`src/rtl/multiplicacao_acumulada_pkg.sv`:
```
// Shared definitions for the windowed multiply-accumulate block:
// FSM encoding, width/beat derivations and the saturating magnitude helper.
package multiplicacao_acumulada_pkg;

    typedef enum logic [1:0] {
        IDLE = 2'd0,
        CALC = 2'd1,
        DONE = 2'd2
    } state_t;

    // Working width of the magnitude helper; accumulators are sign-extended into it.
    localparam int MAG_CALC_W = 64;

    // Pixel is zero-extended by one bit, so the signed product needs a_w+b_w+1 bits.
    function automatic int calc_p_w(input int a_w, input int b_w);
        return a_w + b_w + 1;
    endfunction

    // Headroom for summing n_elem worst-case products without overflow.
    function automatic int calc_acc_w(input int p_w, input int n_elem);
        return p_w + $clog2(n_elem);
    endfunction

    // Number of clock beats needed to cover n_elem elements with 'lanes' multipliers.
    function automatic int calc_beats(input int n_elem, input int lanes);
        return (n_elem + lanes - 1) / lanes;
    endfunction

    // min(|v|, 2^out_w - 1); the most-negative input is handled by the wide working width.
    function automatic logic [MAG_CALC_W-1:0] sat_mag(input logic signed [MAG_CALC_W-1:0] v,
                                                      input int out_w);
        logic [MAG_CALC_W-1:0] a;
        logic [MAG_CALC_W-1:0] lim;
        a   = v[MAG_CALC_W-1] ? $unsigned(-v) : $unsigned(v);
        lim = (MAG_CALC_W'(1) << out_w) - MAG_CALC_W'(1);
        return (a > lim) ? lim : a;
    endfunction

endpackage

```
`src/rtl/multiplicacao_acumulada_mult_lane.sv`:
```
// One multiplier lane: unsigned pixel times signed coefficient, full-width signed product.
module multiplicacao_acumulada_mult_lane #(
    parameter int A_W = 8,
    parameter int B_W = 8,
    parameter int P_W = A_W + B_W + 1
) (
    input  logic [A_W-1:0] a,
    input  logic [B_W-1:0] b,
    output logic [P_W-1:0] p
);

    logic signed [A_W:0]   a_ext;
    logic signed [B_W-1:0] b_s;
    logic signed [P_W-1:0] prod;

    // Extra zero MSB keeps the pixel positive once treated as signed.
    assign a_ext = {1'b0, a};
    assign b_s   = b;
    // Both operands sign-extended to the product width so nothing is truncated.
    assign prod  = P_W'(a_ext) * P_W'(b_s);
    assign p     = prod;

endmodule

```
`src/rtl/multiplicacao_acumulada.sv`:
```
// Window x kernel multiplier: LANES products per beat, signed running sum,
// saturated magnitude. Operands are captured on acceptance; outputs only
// change in the DONE cycle and hold in between operations.
module multiplicacao_acumulada
    import multiplicacao_acumulada_pkg::*;
#(
    parameter int N_ELEM = 25,
    parameter int A_W    = 8,
    parameter int B_W    = 8,
    parameter int LANES  = 1,
    parameter int P_W    = calc_p_w(A_W, B_W),
    parameter int ACC_W  = calc_acc_w(P_W, N_ELEM),
    parameter int OUT_W  = 8
) (
    input  logic                    clock,
    input  logic                    reset_n,
    input  logic                    start,
    input  logic [N_ELEM*A_W-1:0]   matrix_a,
    input  logic [N_ELEM*B_W-1:0]   matrix_b,
    output logic [N_ELEM*P_W-1:0]   result_out,
    output logic [ACC_W-1:0]        sum_out,
    output logic [OUT_W-1:0]        mag_out,
    output logic                    busy,
    output logic                    done
);

    localparam int BEATS = calc_beats(N_ELEM, LANES);
    localparam int K_W   = (BEATS > 1) ? $clog2(BEATS) : 1;

    state_t                     state_q, state_d;
    logic                       busy_q, busy_d;
    logic                       done_q, done_d;
    logic [K_W-1:0]             k_q, k_d;
    logic signed [ACC_W-1:0]    acc_q, acc_d;
    logic [N_ELEM*A_W-1:0]      a_cap_q, a_cap_d;
    logic [N_ELEM*B_W-1:0]      b_cap_q, b_cap_d;
    logic [N_ELEM*P_W-1:0]      prod_q, prod_d;
    logic [N_ELEM*P_W-1:0]      result_q, result_d;
    logic [ACC_W-1:0]           sum_q, sum_d;
    logic [OUT_W-1:0]           mag_q, mag_d;

    logic [LANES-1:0][A_W-1:0]  lane_a;
    logic [LANES-1:0][B_W-1:0]  lane_b;
    logic [LANES-1:0][P_W-1:0]  lane_p;
    logic signed [ACC_W-1:0]    lane_sum;

    // Steer the current beat's elements to their lanes; idle lanes of a ragged beat see zero.
    always_comb begin
        lane_a = '0;
        lane_b = '0;
        for (int e = 0; e < N_ELEM; e++) begin
            if (k_q == K_W'(e / LANES)) begin
                lane_a[e % LANES] = a_cap_q[e*A_W +: A_W];
                lane_b[e % LANES] = b_cap_q[e*B_W +: B_W];
            end
        end
    end

    for (genvar j = 0; j < LANES; j++) begin : g_lane
        multiplicacao_acumulada_mult_lane #(
            .A_W (A_W),
            .B_W (B_W),
            .P_W (P_W)
        ) u_lane (
            .a (lane_a[j]),
            .b (lane_b[j]),
            .p (lane_p[j])
        );
    end

    // Sign-extended sum of this beat's lane products.
    always_comb begin
        lane_sum = '0;
        for (int j = 0; j < LANES; j++) begin
            lane_sum = lane_sum + ACC_W'($signed(lane_p[j]));
        end
    end

    // Next-state and datapath updates for IDLE -> CALC (BEATS beats) -> DONE.
    always_comb begin
        state_d  = state_q;
        busy_d   = busy_q;
        done_d   = done_q;
        k_d      = k_q;
        acc_d    = acc_q;
        a_cap_d  = a_cap_q;
        b_cap_d  = b_cap_q;
        prod_d   = prod_q;
        result_d = result_q;
        sum_d    = sum_q;
        mag_d    = mag_q;
        case (state_q)
            IDLE: begin
                done_d = 1'b0;
                if (start) begin
                    a_cap_d = matrix_a;
                    b_cap_d = matrix_b;
                    acc_d   = '0;
                    k_d     = '0;
                    busy_d  = 1'b1;
                    state_d = CALC;
                end
            end
            CALC: begin
                acc_d = acc_q + lane_sum;
                for (int e = 0; e < N_ELEM; e++) begin
                    if (k_q == K_W'(e / LANES)) begin
                        prod_d[e*P_W +: P_W] = lane_p[e % LANES];
                    end
                end
                if (k_q == K_W'(BEATS - 1)) begin
                    k_d     = '0;
                    state_d = DONE;
                end else begin
                    k_d = k_q + 1'b1;
                end
            end
            DONE: begin
                result_d = prod_q;
                sum_d    = acc_q;
                mag_d    = OUT_W'(sat_mag(MAG_CALC_W'(acc_q), OUT_W));
                done_d   = 1'b1;
                busy_d   = 1'b0;
                state_d  = IDLE;
            end
            default: begin
                state_d = IDLE;
            end
        endcase
    end

    // State, capture, accumulator and output registers; reset discards any operation.
    always_ff @(posedge clock or negedge reset_n) begin
        if (!reset_n) begin
            state_q  <= IDLE;
            busy_q   <= 1'b0;
            done_q   <= 1'b0;
            k_q      <= '0;
            acc_q    <= '0;
            a_cap_q  <= '0;
            b_cap_q  <= '0;
            prod_q   <= '0;
            result_q <= '0;
            sum_q    <= '0;
            mag_q    <= '0;
        end else begin
            state_q  <= state_d;
            busy_q   <= busy_d;
            done_q   <= done_d;
            k_q      <= k_d;
            acc_q    <= acc_d;
            a_cap_q  <= a_cap_d;
            b_cap_q  <= b_cap_d;
            prod_q   <= prod_d;
            result_q <= result_d;
            sum_q    <= sum_d;
            mag_q    <= mag_d;
        end
    end

    assign result_out = result_q;
    assign sum_out    = sum_q;
    assign mag_out    = mag_q;
    assign busy       = busy_q;
    assign done       = done_q;

endmodule

```
`config.mk`:
```
export PLATFORM = asap7
export DESIGN_NAME = multiplicacao_acumulada
export DESIGN_NICKNAME = d
export VERILOG_FILES = /design/src/rtl/multiplicacao_acumulada_pkg.sv /design/src/rtl/multiplicacao_acumulada_mult_lane.sv /design/src/rtl/multiplicacao_acumulada.sv
export SDC_FILE = /design/constraint.sdc
export NUM_CORES = 2
export LEC_CHECK = 0
export ABC_AREA = 0
export ABC_CLOCK_PERIOD_IN_PS = 2100
export BUFFER_PORTS_ARGS = -buffer_cell BUFx2_ASAP7_75t_R
export CORE_UTILIZATION = 53
export CORNER = WC
export CTS_CLUSTER_DIAMETER = 10
export CTS_CLUSTER_SIZE = 28
export DETAILED_ROUTE_END_ITERATION = 10
export HOLD_SLACK_MARGIN = 5.0
export PLACE_DENSITY = 0.87
export SYNTH_ARGS = -nofsm -noshare
export SYNTH_HDL_FRONTEND = slang
export SYNTH_SLANG_ARGS = --single-unit
export TNS_END_PERCENT = 30
```
`constraint.sdc`:
```
# times in ps, capacitances in fF
create_clock -name clock -period 2100 [get_ports clock]
set_input_delay 210 -clock clock [delete_from_list [all_inputs] [get_ports clock]]
set_output_delay 210 -clock clock [all_outputs]
set_load 0.5 [all_outputs]
```
==> results.txt <==
R2R cell count: 39
gr ovfl total: 0
CP Launch Type: register
Clock transition at path regs: 28 ps
largest net degree at the start of global routing: 102
most used cells in the layout excluding fill and tap cells: 1,311 x DFFASRHQNx1, 1,311 x TIEHIx1, 946 x BUFx2
Worst Skew: 24.61 ps
Storage cell area: 497.0 um^2
H-tree depth: 2
largest fanout on the critical path: 9
initial core utilization: 53.40%
CORE AREA: 1671 um^2
CP top delay family: compound AO/OA/AOI/OAI gates
Cell Area, Synth: 892.3 um^2
status: complete, but fails checks
Total Wirelength: 23,270 um
WP buf/inv: 7
DP Wirelength: 17,100 um
vias in the first global route: 54,244
placed cells: 8,023
Critical Path AT: 2194 ps
fin crit share: 98.55%
cell depth of the worst setup path: 39
Critical R2R Capture: acc_q[19]$_DFFE_PN0P_
I/O pins: 860
Min Clock Period, post-route: 2070 ps
initial DRC count: 2,275
root buffer cell: BUFx8
fmax: 483.2 MHz
Detailed Routing Iterations Pass 1: 4
multi-input logic area: 341.6 um^2
Min-Delay Path Class: input port to async pin
Post-Synthesis Cells: 5,751
die area: 1852 um^2
Yosys reg bits: 1,311
Die H: 43.03 um
failing checks: max-slew violations
endpoint type of the worst setup path: register
Final ANT Viol Nets: 0
worst setup path category: register to register
# DRC: 0
Critical Path RT: 2225 ps
share of layout cells above drive strength 1: 28.34%
CTS Buf Count: 57
first-pass GRT wire length: 33,500 um
Area Growth Syn to Fin: 15.40%
Clock Latency Late Sink: 168 ps
crit path to: acc_q[19]$_DFFE_PN0P_
worst-case clock buffer depth: 3
Crit path largest cell delay: 105 ps
reg-to-reg startpoint: k_q[0]$_DFFE_PN0P_
# setup viols final: 0
Placer Congestion: 0.6204
Worst Setup SP: k_q[0]$_DFFE_PN0P_
max_cap viols: 0
via count: 62,560
TritonCTS clock tree: done
Yosys Warn Count: 1
Inserted Diodes: 0
site row count: 151
share of the yosys chip area belonging to registers: 55.69%
Die X: 43.03 um
Nets: 8,169
Slew Limit Fails: 1
Worst slew margin: -0.005716%
Port Buffers: 859
Netlist cell types: 43
Post-Layout Cell Count: 8,122
Fin. Hold Viols: 0
Vias/cell: 7.703
CTS Sinks: 1,311
average wire per cell in the routed design: 2.865 um
Worst R2R Setup Slack: 30 ps
Fill cells: 7,586
slowest CP cell: DFFASRHQNx1
CP dominant cell by count: OA211x2
all-layer global routing usage: 14.56%
synthesized area per cell: 0.1552 um^2
Worst-Margin Slew: 320.0 ps
worst min-delay path by stage:
stage                      startpoint  cells after the start  slack [ps]                  endpoint
2_1_floorplan  mag_out[6]$_DFFE_PN0P_                      1          80    mag_out[6]$_DFFE_PN0P_
3_3_place_gp   mag_out[7]$_DFFE_PN0P_                      1          83    mag_out[7]$_DFFE_PN0P_
3_5_place_dp   mag_out[3]$_DFFE_PN0P_                      1          84    mag_out[3]$_DFFE_PN0P_
4_1_cts                 matrix_a[178]                      2          55  a_cap_q[178]$_DFFE_PN0P_
5_1_grt                       reset_n                      1          54  b_cap_q[183]$_DFFE_PN0P_
6_report                      reset_n                      1          69  b_cap_q[183]$_DFFE_PN0P_
final cells by class:
class / instances / share of cell area [%]
Inverter: 550 / 2.342
Timing Repair Buffer: 1013 / 7.407
Multi-Input combinational cell: 3483 / 33.18
Sequential cell: 1311 / 48.26
Clock buffer: 63 / 1.828
Tie cell: 1311 / 5.569
Clock inverter: 13 / 0.3455
Tap cell: 378 / 1.070
cell families after synthesis:
group           share of synthesized area (%)
buf+inv                                 6.050
compound gates                          19.19
flops                                   55.69
fa+ha+maj                               1.245
xor+xnor                                1.188
other cells                          0.004902
simple gates                            16.63
timing repair:
item	4_1_cts	5_1_grt
pin swaps	4	12
resized for setup	1	12
setup buffers	9	14
setup endpoints to repair	7	3
hold buffers	0	0
flip-flops by register name (all words and copies together) (netlist names):
register and count:
prod_q 425, sum_out 22, b_cap_q 200, result_out 425
busy 1, k_q 5, done 1, a_cap_q 200
acc_q 22, mag_out 8, state_q 2
metal layers:
layer  routed length, um  up-vias  part of all wire, %  GRT usage (%)
M1                     -    21237                    -              -
M2                  6807    34242                   29          34.17
M3                 11450     6326                   49          29.79
M4                  4119      745                   18          4.735
M5                   884       10                  3.8          3.223
M6                     7        0                0.030              0
M7                     0        -                    0              0
cells in the mapped netlist, drive strengths merged:
cell type	n	area, um^2
NOR2	681	59.57
NOR3	1	0.1604
OAI22	2	0.2916
AOI22	11	1.604
AOI21	32	3.732
OA211	56	6.532
INV	550	24.07
AND2	72	6.299
OR4	32	3.266
AND5	8	1.108
OR3	65	5.715
OA31	2	0.4374
NAND3	3	0.4811
OA221	4	0.9331
OA21	703	71.75
BUF	406	29.92
OA22	57	8.311
OA222	44	7.698
AO22	17	2.245
AND3	58	5.074
OA33	2	0.2916
XOR2	15	2.406
AO221	11	1.604
AND4	25	2.566
AO32	26	3.033
XNOR2	51	8.194
FA	39	7.961
NAND2	659	57.65
TIEHI	1	0.04374
MAJ	24	3.149
AO21	696	60.89
OAI21	16	1.866
OR2	61	5.336
DFFASRHQN	1311	497.0
OR5	10	1.166
per-stage QoR:
step | setup TNS [ps] | worst slack (ps) | hold WS (ps) | utilization (%) | instance area, um^2
after floorplan | 0 | 4.328 | 80.17 | - | 949.7
after global placement | -46.05 | -32.15 | 83.23 | 60.17 | 1005
after detailed placement | -219.9 | -83.44 | 84.18 | 60.17 | 1005
after CTS | 0 | 2.433 | 55.23 | 61.55 | 1028
after global routing | -10.64 | -10.64 | 54.19 | 61.62 | 1030
final | 0 | 30.38 | 68.81 | 61.62 | 1030
Power is not shown: default switching activity piles up to over one toggle a cycle in this logic, so the estimate is an artifact.
